[config.mk]
export PLATFORM = ihp-sg13g2
export DESIGN_NAME = reg_bus_arbiter
export DESIGN_NICKNAME = d
export VERILOG_FILES = /design/src/rtl/reg_bus_arbiter.sv
export SDC_FILE = /design/constraint.sdc
export NUM_CORES = 1
export LEC_CHECK = 0
export BUFFER_PORTS_ARGS = -buffer_cell sg13g2_buf_2
export CAP_MARGIN = 20
export CORE_MARGIN = 25
export CORE_UTILIZATION = 40
export CTS_CLUSTER_DIAMETER = 50
export DETAILED_ROUTE_END_ITERATION = 10
export PLACE_DENSITY = 0.88
export SLEW_MARGIN = 30
export SYNTH_ARGS = -nofsm -noshare
export SYNTH_HDL_FRONTEND = slang
export SYNTH_SLANG_ARGS = --single-unit
[constraint.sdc]
create_clock -name clk -period 0.8 [get_ports clk]
set_input_delay 0.08 -clock clk [delete_from_list [all_inputs] [get_ports clk]]
set_output_delay 0.08 -clock clk [all_outputs]
set_load 0.005 [all_outputs]
[src/rtl/reg_bus_arbiter.sv]
// reg_bus_arbiter
//
// Shares the peripheral register bus between the CPU register port and a
// secondary requester (sprite/DMA loader). The CPU cannot stall, so it always
// owns the bus when it is active; the secondary port is granted only on
// cycles the CPU leaves idle. With GATE_VBLANK set, secondary writes are
// granted only during vertical blank. Read data is routed back to whichever
// port issued the read, using a tag pipeline as deep as the peripheral read
// latency.
//
// Ports:
//   clk, reset_n                 clock, asynchronous active-low reset
//   cpu_index_i / cpu_read_i / cpu_write_i / cpu_write_value_i
//                                CPU register access (never stalled)
//   cpu_read_value_o             CPU read data; same timing as a direct wire
//   dma_req_i / dma_we_i / dma_index_i / dma_write_value_i
//                                secondary request fields
//   dma_ack_o                    secondary request is on the bus this cycle
//   dma_read_valid_o / dma_read_value_o
//                                one-cycle pulse with secondary read data
//   in_vblank_i                  vertical-blank flag from display controller
//   bus_index_o / bus_read_o / bus_write_o / bus_write_value_o
//                                muxed register bus towards the peripherals
//   bus_read_value_i             read data from the peripheral read mux
//
// Secondary handshake: the requester raises dma_req_i with dma_we_i,
// dma_index_i and dma_write_value_i stable and keeps them so until it sees
// dma_ack_o=1. dma_ack_o is combinational and high on exactly the cycle the
// request is driven onto the bus; the transfer completes on that cycle. The
// requester may change or drop the request on the following cycle, or
// present a new one, so back-to-back acks are possible.

module reg_bus_arbiter #(
  parameter int INDEX_WIDTH  = 7,
  parameter int DATA_WIDTH   = 16,
  parameter int READ_LATENCY = 1,   // legal range 1..4
  parameter bit GATE_VBLANK  = 1'b1
) (
  input  logic                   clk,
  input  logic                   reset_n,

  input  logic [INDEX_WIDTH-1:0] cpu_index_i,
  input  logic                   cpu_read_i,
  input  logic                   cpu_write_i,
  input  logic [DATA_WIDTH-1:0]  cpu_write_value_i,
  output logic [DATA_WIDTH-1:0]  cpu_read_value_o,

  input  logic                   dma_req_i,
  input  logic                   dma_we_i,
  input  logic [INDEX_WIDTH-1:0] dma_index_i,
  input  logic [DATA_WIDTH-1:0]  dma_write_value_i,
  output logic                   dma_ack_o,
  output logic                   dma_read_valid_o,
  output logic [DATA_WIDTH-1:0]  dma_read_value_o,

  input  logic                   in_vblank_i,

  output logic [INDEX_WIDTH-1:0] bus_index_o,
  output logic                   bus_read_o,
  output logic                   bus_write_o,
  output logic [DATA_WIDTH-1:0]  bus_write_value_o,
  input  logic [DATA_WIDTH-1:0]  bus_read_value_i
);

  typedef enum logic [1:0] {
    TAG_NONE = 2'd0,
    TAG_CPU  = 2'd1,
    TAG_DMA  = 2'd2
  } tag_e;

  logic cpu_active;
  logic gate_open;
  logic dma_ok;

  assign cpu_active = cpu_read_i | cpu_write_i;
  // Reads are never gated; only writes wait for vblank when gating is on.
  assign gate_open  = ~GATE_VBLANK | in_vblank_i;
  assign dma_ok     = dma_req_i & ~cpu_active & (~dma_we_i | gate_open);
  assign dma_ack_o  = dma_ok;

  // Bus mux: CPU first, then the secondary port, otherwise an idle bus.
  always_comb begin
    bus_index_o       = '0;
    bus_read_o        = 1'b0;
    bus_write_o       = 1'b0;
    bus_write_value_o = '0;
    if (cpu_active) begin
      bus_index_o       = cpu_index_i;
      bus_read_o        = cpu_read_i;
      bus_write_o       = cpu_write_i;
      bus_write_value_o = cpu_write_value_i;
    end else if (dma_ok) begin
      bus_index_o       = dma_index_i;
      bus_read_o        = ~dma_we_i;
      bus_write_o       = dma_we_i;
      bus_write_value_o = dma_write_value_i;
    end
  end

  // Tag pipeline: one entry per cycle, so any number of reads can be in
  // flight. The tail entry names the owner of bus_read_value_i this cycle.
  tag_e tag_q [READ_LATENCY];
  tag_e tag_entry;
  tag_e tag_tail;

  always_comb begin
    tag_entry = TAG_NONE;
    if (cpu_read_i) begin
      tag_entry = TAG_CPU;
    end else if (dma_ok && !dma_we_i) begin
      tag_entry = TAG_DMA;
    end
  end

  assign tag_tail = tag_q[READ_LATENCY-1];

  logic [DATA_WIDTH-1:0] cpu_hold_q, cpu_hold_d;
  logic [DATA_WIDTH-1:0] dma_value_q, dma_value_d;
  logic                  dma_valid_q, dma_valid_d;

  always_comb begin
    cpu_hold_d  = cpu_hold_q;
    dma_value_d = dma_value_q;
    dma_valid_d = 1'b0;
    if (tag_tail == TAG_CPU) begin
      cpu_hold_d = bus_read_value_i;
    end
    if (tag_tail == TAG_DMA) begin
      dma_value_d = bus_read_value_i;
      dma_valid_d = 1'b1;
    end
  end

  // The CPU sees returning data on the same cycle it arrives (as if wired
  // straight to the peripheral mux) and the held copy otherwise.
  assign cpu_read_value_o = (tag_tail == TAG_CPU) ? bus_read_value_i : cpu_hold_q;
  assign dma_read_value_o = dma_value_q;
  assign dma_read_valid_o = dma_valid_q;

  always_ff @(posedge clk or negedge reset_n) begin
    if (!reset_n) begin
      for (int i = 0; i < READ_LATENCY; i++) begin
        tag_q[i] <= TAG_NONE;
      end
      cpu_hold_q  <= '0;
      dma_value_q <= '0;
      dma_valid_q <= 1'b0;
    end else begin
      tag_q[0] <= tag_entry;
      for (int i = 1; i < READ_LATENCY; i++) begin
        tag_q[i] <= tag_q[i-1];
      end
      cpu_hold_q  <= cpu_hold_d;
      dma_value_q <= dma_value_d;
      dma_valid_q <= dma_valid_d;
    end
  end

endmodule

==> results.rst, run 1 <==
.. list-table::
   :header-rows: 1

   * - Metric
     - Value
   * - Sink of the worst hold path
     - tag_q[1]
   * - Net count, final
     - 387
   * - Final setup fails
     - 16
   * - Number of buffers added by the clock tree synthesis step
     - 9
   * - Slew of the pin with the lowest slew margin
     - 0.145 ns
   * - Number of DRC violations after detailed routing
     - 0
   * - Mapped Area
     - 3160 sq um
   * - Number of synthesis warnings
     - 1
   * - Utilization of the core after routing
     - 59.8%
   * - Number of detailed-routing iterations run before antenna repair
     - 4
   * - Worst R2R End
     - cpu_hold_q[8]
   * - Overall routing resource usage
     - 6.33%
   * - IO Pins
     - 128
   * - Horizontal die dimension
     - 139 um
   * - Remaining global-route overflow
     - 0
   * - Routed length per instance
     - 28.7 um
   * - P_leak
     - 236 nW
   * - Diodes inserted
     - 0
   * - Hold Startpoint
     - dma_req_i
   * - Worst-case vdd ir drop
     - 4710 uV
   * - Peak clock frequency supported by timing
     - 1.00 GHz
   * - CTS clock-pin slew for the worst setup and hold paths
     - 0.04 ns
   * - Data arrival at the endpoint of the critical path
     - 0.92 ns
   * - Number of cells traversed by the worst register-to-register path
     - 4
   * - Setup repair after global routing missed its margin
     - yes
   * - First DRT Iteration DRCs
     - 40
   * - Final Instance Count excl. Fillers
     - 321
   * - Headroom to the max-slew limit
     - 94.2%
   * - Pin count of the biggest net entering global routing
     - 9
   * - Layout area overhead
     - 45.1%
   * - Power per Cell Area
     - 952 nW/um^2
   * - R2r startpoint
     - tag_q[1]
   * - Worst Setup End Kind
     - primary output
   * - IO buf count
     - 127
   * - Last weighted congestion value of the routability-driven placer
     - 0.620
   * - Clock root buffer
     - sg13g2_buf_4
   * - Fin worst setup slack
     - -0.195 ns
   * - Clock sink total
     - 35
   * - Worst Path Class, Setup
     - flop to primary output
   * - Sort of element at the start of the critical path
     - flop
   * - Classification of the worst-slack hold path
     - input port to flop
   * - Combined flip-flop and latch cell area
     - 1710 sq um
   * - Number of H-tree levels
     - 3
   * - Max cap viols
     - 0
   * - Violations in the final reports
     - setup timing
   * - Effective utilization at floorplan
     - 41.2%
   * - Number of distinct library cells after synthesis
     - 16
   * - CP Data Required Time
     - 0.72 ns
   * - Tapcell Cnt
     - 0
   * - Layout filler cell count
     - 371
   * - Floorplan core area
     - 7680 sq um
   * - Detailed-route via count
     - 1546
   * - Dpl hpwl
     - 7.88 mm
   * - Hold Path Stages
     - 3
   * - Global-route wire length before repair
     - 12.9 mm
   * - Die H
     - 139 um
   * - Result of the run
     - finished with violations
   * - Sequential cell area fraction in the yosys report
     - 54.2%
   * - Synthesized area per cell
     - 19.8 sq um
   * - Total count of hold-check failures in the final report
     - 0
   * - Final Cycle Share
     - 124%
   * - Synthesized netlist cell count
     - 160
   * - Routed Wire Length
     - 9.22 mm
   * - Placed insts
     - 296
   * - CTS tree
     - done
   * - Via density per instance
     - 4.82
   * - Antenna violations before repair
     - 0
   * - #FFs+latches synth
     - 35
   * - Min cycle time layout
     - 0.995 ns
   * - Fraction of layout cells with a size suffix above 1
     - 48.0%
   * - Register-to-register path setup slack
     - 0.01 ns
   * - Pins over their fanout limit
     - 0
   * - Worst Hold Margin
     - 0.0476 ns
   * - Total negative slack for setup checks
     - -2.62 ns
   * - Die Outline Area
     - 19300 sq um
   * - Area occupied by multi-input gates
     - 1070 sq um
   * - Worst-path fanout max
     - 8
   * - Antenna-violating nets left
     - 0
   * - Cell row count
     - 23
   * - Clk buf depth
     - 2
   * - Number of nets in the synthesized netlist
     - 229
   * - Via count of the first global-routing pass
     - 1729
   * - Clock latency at the later pin of the worst-skew pair
     - 0.22 ns
   * - Worst clock skew on the final layout
     - 0.00130 ns
   * - Number of max-slew violations in the final report
     - 0
cells in the mapped netlist:
library cell | n | share of area, %
sg13g2_nand3_1 | 1 | 0.29
sg13g2_nor2_2 | 1 | 0.34
sg13g2_buf_4 | 3 | 1.4
sg13g2_mux2_1 | 32 | 18
sg13g2_nor2_1 | 1 | 0.23
sg13g2_o21ai_1 | 24 | 6.9
sg13g2_nand2b_2 | 2 | 0.92
sg13g2_inv_1 | 26 | 4.5
sg13g2_buf_2 | 1 | 0.29
sg13g2_buf_8 | 4 | 3.0
sg13g2_nand2_1 | 23 | 5.3
sg13g2_or2_1 | 1 | 0.29
sg13g2_nand4_1 | 1 | 0.34
sg13g2_nand2b_1 | 3 | 0.86
sg13g2_buf_16 | 2 | 2.9
sg13g2_dfrbpq_1 | 35 | 54
worst max path at each step:
stage,start,to,cells past startpoint
2_1_floorplan,tag_q[1],cpu_hold_q[10],4
3_3_place_gp,tag_q[1],cpu_read_value_o[7],4
3_5_place_dp,tag_q[1],cpu_read_value_o[4],4
4_1_cts,tag_q[1],cpu_read_value_o[4],4
5_1_grt,tag_q[1],cpu_read_value_o[4],4
6_report,tag_q[1],cpu_read_value_o[4],4
cells in the final DEF (no fill, tap or decap), drive strengths merged:
cell type / n
nand2: 23
dlygate4sd3: 1
nand4: 1
nand2b: 5
nand3: 1
dfrbpq: 35
mux2: 32
o21ai: 24
buf: 165
nor2: 2
inv: 31
or2: 1
power breakdown:
part / switching, mW / internal [mW]
registers: 0.0766 / 2.67
logic: 0.320 / 0.478
clock network: 0.395 / 0.430
layer usage:
metal	vias up	global-route usage [%]	wire length [um]
Metal4	0	0	52
Metal3	12	13.3	5420
Metal2	673	11.7	3740
Metal1	861	-	-
Metal5	-	0	0
critical path, cell delays in order (launching register included):
cell	delay, ns
sg13g2_dfrbpq_1	0.17
sg13g2_nand2b_2	0.15
sg13g2_buf_8	0.12
sg13g2_mux2_1	0.15
sg13g2_buf_2	0.10
through the flow:
stage,worst slack [ns],power (mW),instance area (sq um)
detailed placement,-0.0313,3.55,4310
global placement,0.0196,3.52,4310
finish,-0.195,4.37,4590
floorplan,0.0972,3.06,3160
global route,-0.266,4.55,4590
CTS,-0.199,4.40,4540
cells by family (layout without fill, tap and decap cells):
logic type | after synthesis | after routing | synth area share (%)
AOI/OAI and AO/OA | 24 | 24 | 6.88
muxes | 32 | 32 | 18.4
DFF | 35 | 35 | 54.2
and+or+nand+nor | 33 | 33 | 8.55
buffers and inverters | 36 | 197 | 12.0
sequential cells by signal, summed over array words and instances (netlist names):
register	count
dma_read_value_o	16
tag_q	2
dma_read_valid_o	1
cpu_hold_q	16
repair_timing:
item / in CTS / in global routing
hold buffers: 1 / 0
endpoints found under the setup margin: 16 / 44
pin swaps: 0 / 3
endpoints found under the hold margin: 1 / 0
setup buffers: 5 / 6
gates resized for setup: 2 / 4
final cells by class:
| cell class | instances | area share (%) |
|---|---|---|
| inverter | 26 | 3.08 |
| multi-input combinational | 89 | 23.3 |
| clock buffer | 9 | 2.85 |
| clock inverter | 5 | 0.593 |
| timing repair buffer | 157 | 32.8 |
| sequential | 35 | 37.4 |
No activity file was read; power rests on OpenSTA's default activity.
==> inputs of run 2 (changes only) <==
--- a/config.mk
+++ b/config.mk
@@ -11,7 +11,8 @@
 export CORE_UTILIZATION = 40
 export CTS_CLUSTER_DIAMETER = 50
 export DETAILED_ROUTE_END_ITERATION = 10
-export PLACE_DENSITY = 0.88
+export PLACE_DENSITY = 0.78
+export SETUP_SLACK_MARGIN = 0.15
 export SLEW_MARGIN = 30
 export SYNTH_ARGS = -nofsm -noshare
 export SYNTH_HDL_FRONTEND = slang
==> results.rst, run 2 (synthesis gave the netlist of run 1 again) <==
.. list-table::
   :header-rows: 1

   * - Metric
     - Value
   * - CTS clock-pin slew for the worst setup and hold paths
     - 0.04 ns
   * - Number of buffers added by the clock tree synthesis step
     - 9
   * - Via density per instance
     - 4.87
   * - Die H
     - 139 um
   * - Utilization of the core after routing
     - 63.3%
   * - Critical path's top delay family
     - buffers and inverters
   * - Final setup fails
     - 23
   * - Floorplan core area
     - 7680 sq um
   * - Max cap viols
     - 0
   * - Last weighted congestion value of the routability-driven placer
     - 0.596
   * - CTS tree
     - done
   * - Horizontal die dimension
     - 139 um
   * - Routed Wire Length
     - 9.54 mm
   * - Dpl hpwl
     - 7.75 mm
   * - Fin worst setup slack
     - -0.177 ns
   * - Violations in the final reports
     - setup timing
   * - Data arrival at the endpoint of the critical path
     - 0.90 ns
   * - Net count, final
     - 402
   * - Cell row count
     - 23
   * - Diodes inserted
     - 0
   * - Layout filler cell count
     - 381
   * - Worst Path Class, Setup
     - flop to primary output
   * - Clock sink total
     - 35
   * - Slowest stage delay, CP
     - 0.17 ns
   * - Pin count of the biggest net entering global routing
     - 9
   * - Critical Path Slowest Stage Cell
     - sg13g2_dfrbpq_1
   * - IO buf count
     - 127
   * - Fraction of layout cells with a size suffix above 1
     - 46.1%
   * - Total count of hold-check failures in the final report
     - 0
   * - Layout area overhead
     - 53.7%
   * - Area occupied by multi-input gates
     - 1070 sq um
   * - DP Worst Slack
     - 0.00678 ns
   * - Number of H-tree levels
     - 3
   * - Antenna-violating nets left
     - 0
   * - Antenna violations before repair
     - 0
   * - Die Outline Area
     - 19300 sq um
   * - Number of buffer and inverter instances along the worst setup path
     - 2
   * - First DRT Iteration DRCs
     - 123
   * - Post-layout power
     - 4.46 mW
   * - Peak clock frequency supported by timing
     - 1.02 GHz
   * - Clock latency at the later pin of the worst-skew pair
     - 0.22 ns
   * - Top library cells by usage in the layout, fill and taps aside
     - 126 x sg13g2_buf_2, 35 x sg13g2_dfrbpq_1, 32 x sg13g2_mux2_1, 30 x sg13g2_inv_1, 29 x sg13g2_buf_1
   * - Headroom to the max-slew limit
     - 90.9%
   * - Pins over their fanout limit
     - 0
   * - Result of the run
     - finished with violations
   * - Tapcell Cnt
     - 0
   * - Worst-case vdd ir drop
     - 9040 uV
   * - IO Pins
     - 128
   * - CP Data Required Time
     - 0.72 ns
   * - Overall routing resource usage
     - 6.52%
   * - Worst Setup End Kind
     - primary output
   * - Clock root buffer
     - sg13g2_buf_4
   * - Classification of the worst-slack hold path
     - input port to flop
   * - Remaining global-route overflow
     - 0
   * - P_leak
     - 219 nW
   * - Setup repair after global routing missed its margin
     - yes
   * - Slew of the pin with the lowest slew margin
     - 0.229 ns
   * - Effective utilization at floorplan
     - 41.2%
   * - Worst-path cell chain
     - nand2b_2 -> buf_8 -> mux2_1 -> buf_2
   * - Final Cycle Share
     - 122%
   * - Number of max-slew violations in the final report
     - 0
   * - Global-route wire length before repair
     - 13.3 mm
   * - Number of detailed-routing iterations run before antenna repair
     - 4
   * - Via count of the first global-routing pass
     - 1733
   * - Combined flip-flop and latch cell area
     - 1710 sq um
   * - Number of DRC violations after detailed routing
     - 0
   * - Min cycle time layout
     - 0.977 ns
   * - Detailed-route via count
     - 1636
   * - Routed length per instance
     - 28.4 um
   * - Leading cell type in the layout, fill and taps excluded
     - sg13g2_buf_2
   * - Power per Cell Area
     - 917 nW/um^2
   * - Sort of element at the start of the critical path
     - flop
   * - Worst-path fanout max
     - 7
   * - Clk buf depth
     - 2
   * - Worst clock skew on the final layout
     - 0.00350 ns
[run 2: worst paths after layout]
check                               startpoint                  end  slack (ns)  cells after the start
hold / removal                       dma_req_i             tag_q[1]        0.05                      3
min in group asynchronous              reset_n  dma_read_value_o[9]        0.09                      1
max in group asynchronous              reset_n       cpu_hold_q[10]        0.41                      2
setup / recovery                      tag_q[1]  cpu_read_value_o[3]       -0.18                      4
setup reg to reg                      tag_q[1]        cpu_hold_q[3]       -0.05                      5
hold reg to reg            dma_read_value_o[6]  dma_read_value_o[6]        0.32                      1
[run 2: worst min-delay path: stages]
cell	delay, ns
sg13g2_buf_2	0.07
sg13g2_nand2b_1	0.05
sg13g2_nor2_1	0.03
[run 2: layer usage]
layer | wire length [um] | track usage (%) | up-vias
Metal4 | 64 | 0 | 0
Metal1 | - | - | 892
Metal2 | 5240 | 16.1 | 722
Metal3 | 4230 | 10.6 | 22
Metal5 | 0 | 0 | -
[run 2: power breakdown]
group          internal [mW]  switching (mW)
Sequential              2.67          0.0761
Clock                  0.430           0.405
Combinational          0.531           0.344
Total                   3.63           0.826
[run 2: repair_timing]
action	CTS	global route
gates resized for setup	19	2
hold endpoints to repair	1	0
hold buffers	1	0
pin swaps	5	3
endpoints found under the setup margin	71	72
setup buffers	14	9
[run 2: layout make-up]
class                           instances  area share [%]
Timing Repair Buffer                  172            36.5
Sequential cell                        35            35.3
Multi-Input combinational cell         89            22.0
Inverter                               26            3.02
Clock buffer                            9            2.69
Clock inverter                          5           0.560
[run 2: metrics by stage]
stage | instance area [sq um] | hold WS [ns] | std cells | TNS [ns]
6_report | 4860 | 0.0501 | 336 | -2.87
3_3_place_gp | 4290 | 0.195 | 298 | 0
5_1_grt | 4860 | 0.0373 | 336 | -4.32
2_1_floorplan | 3160 | 0.112 | 160 | 0
3_5_place_dp | 4290 | 0.198 | 298 | 0
4_1_cts | 4790 | 0.0372 | 327 | -2.85
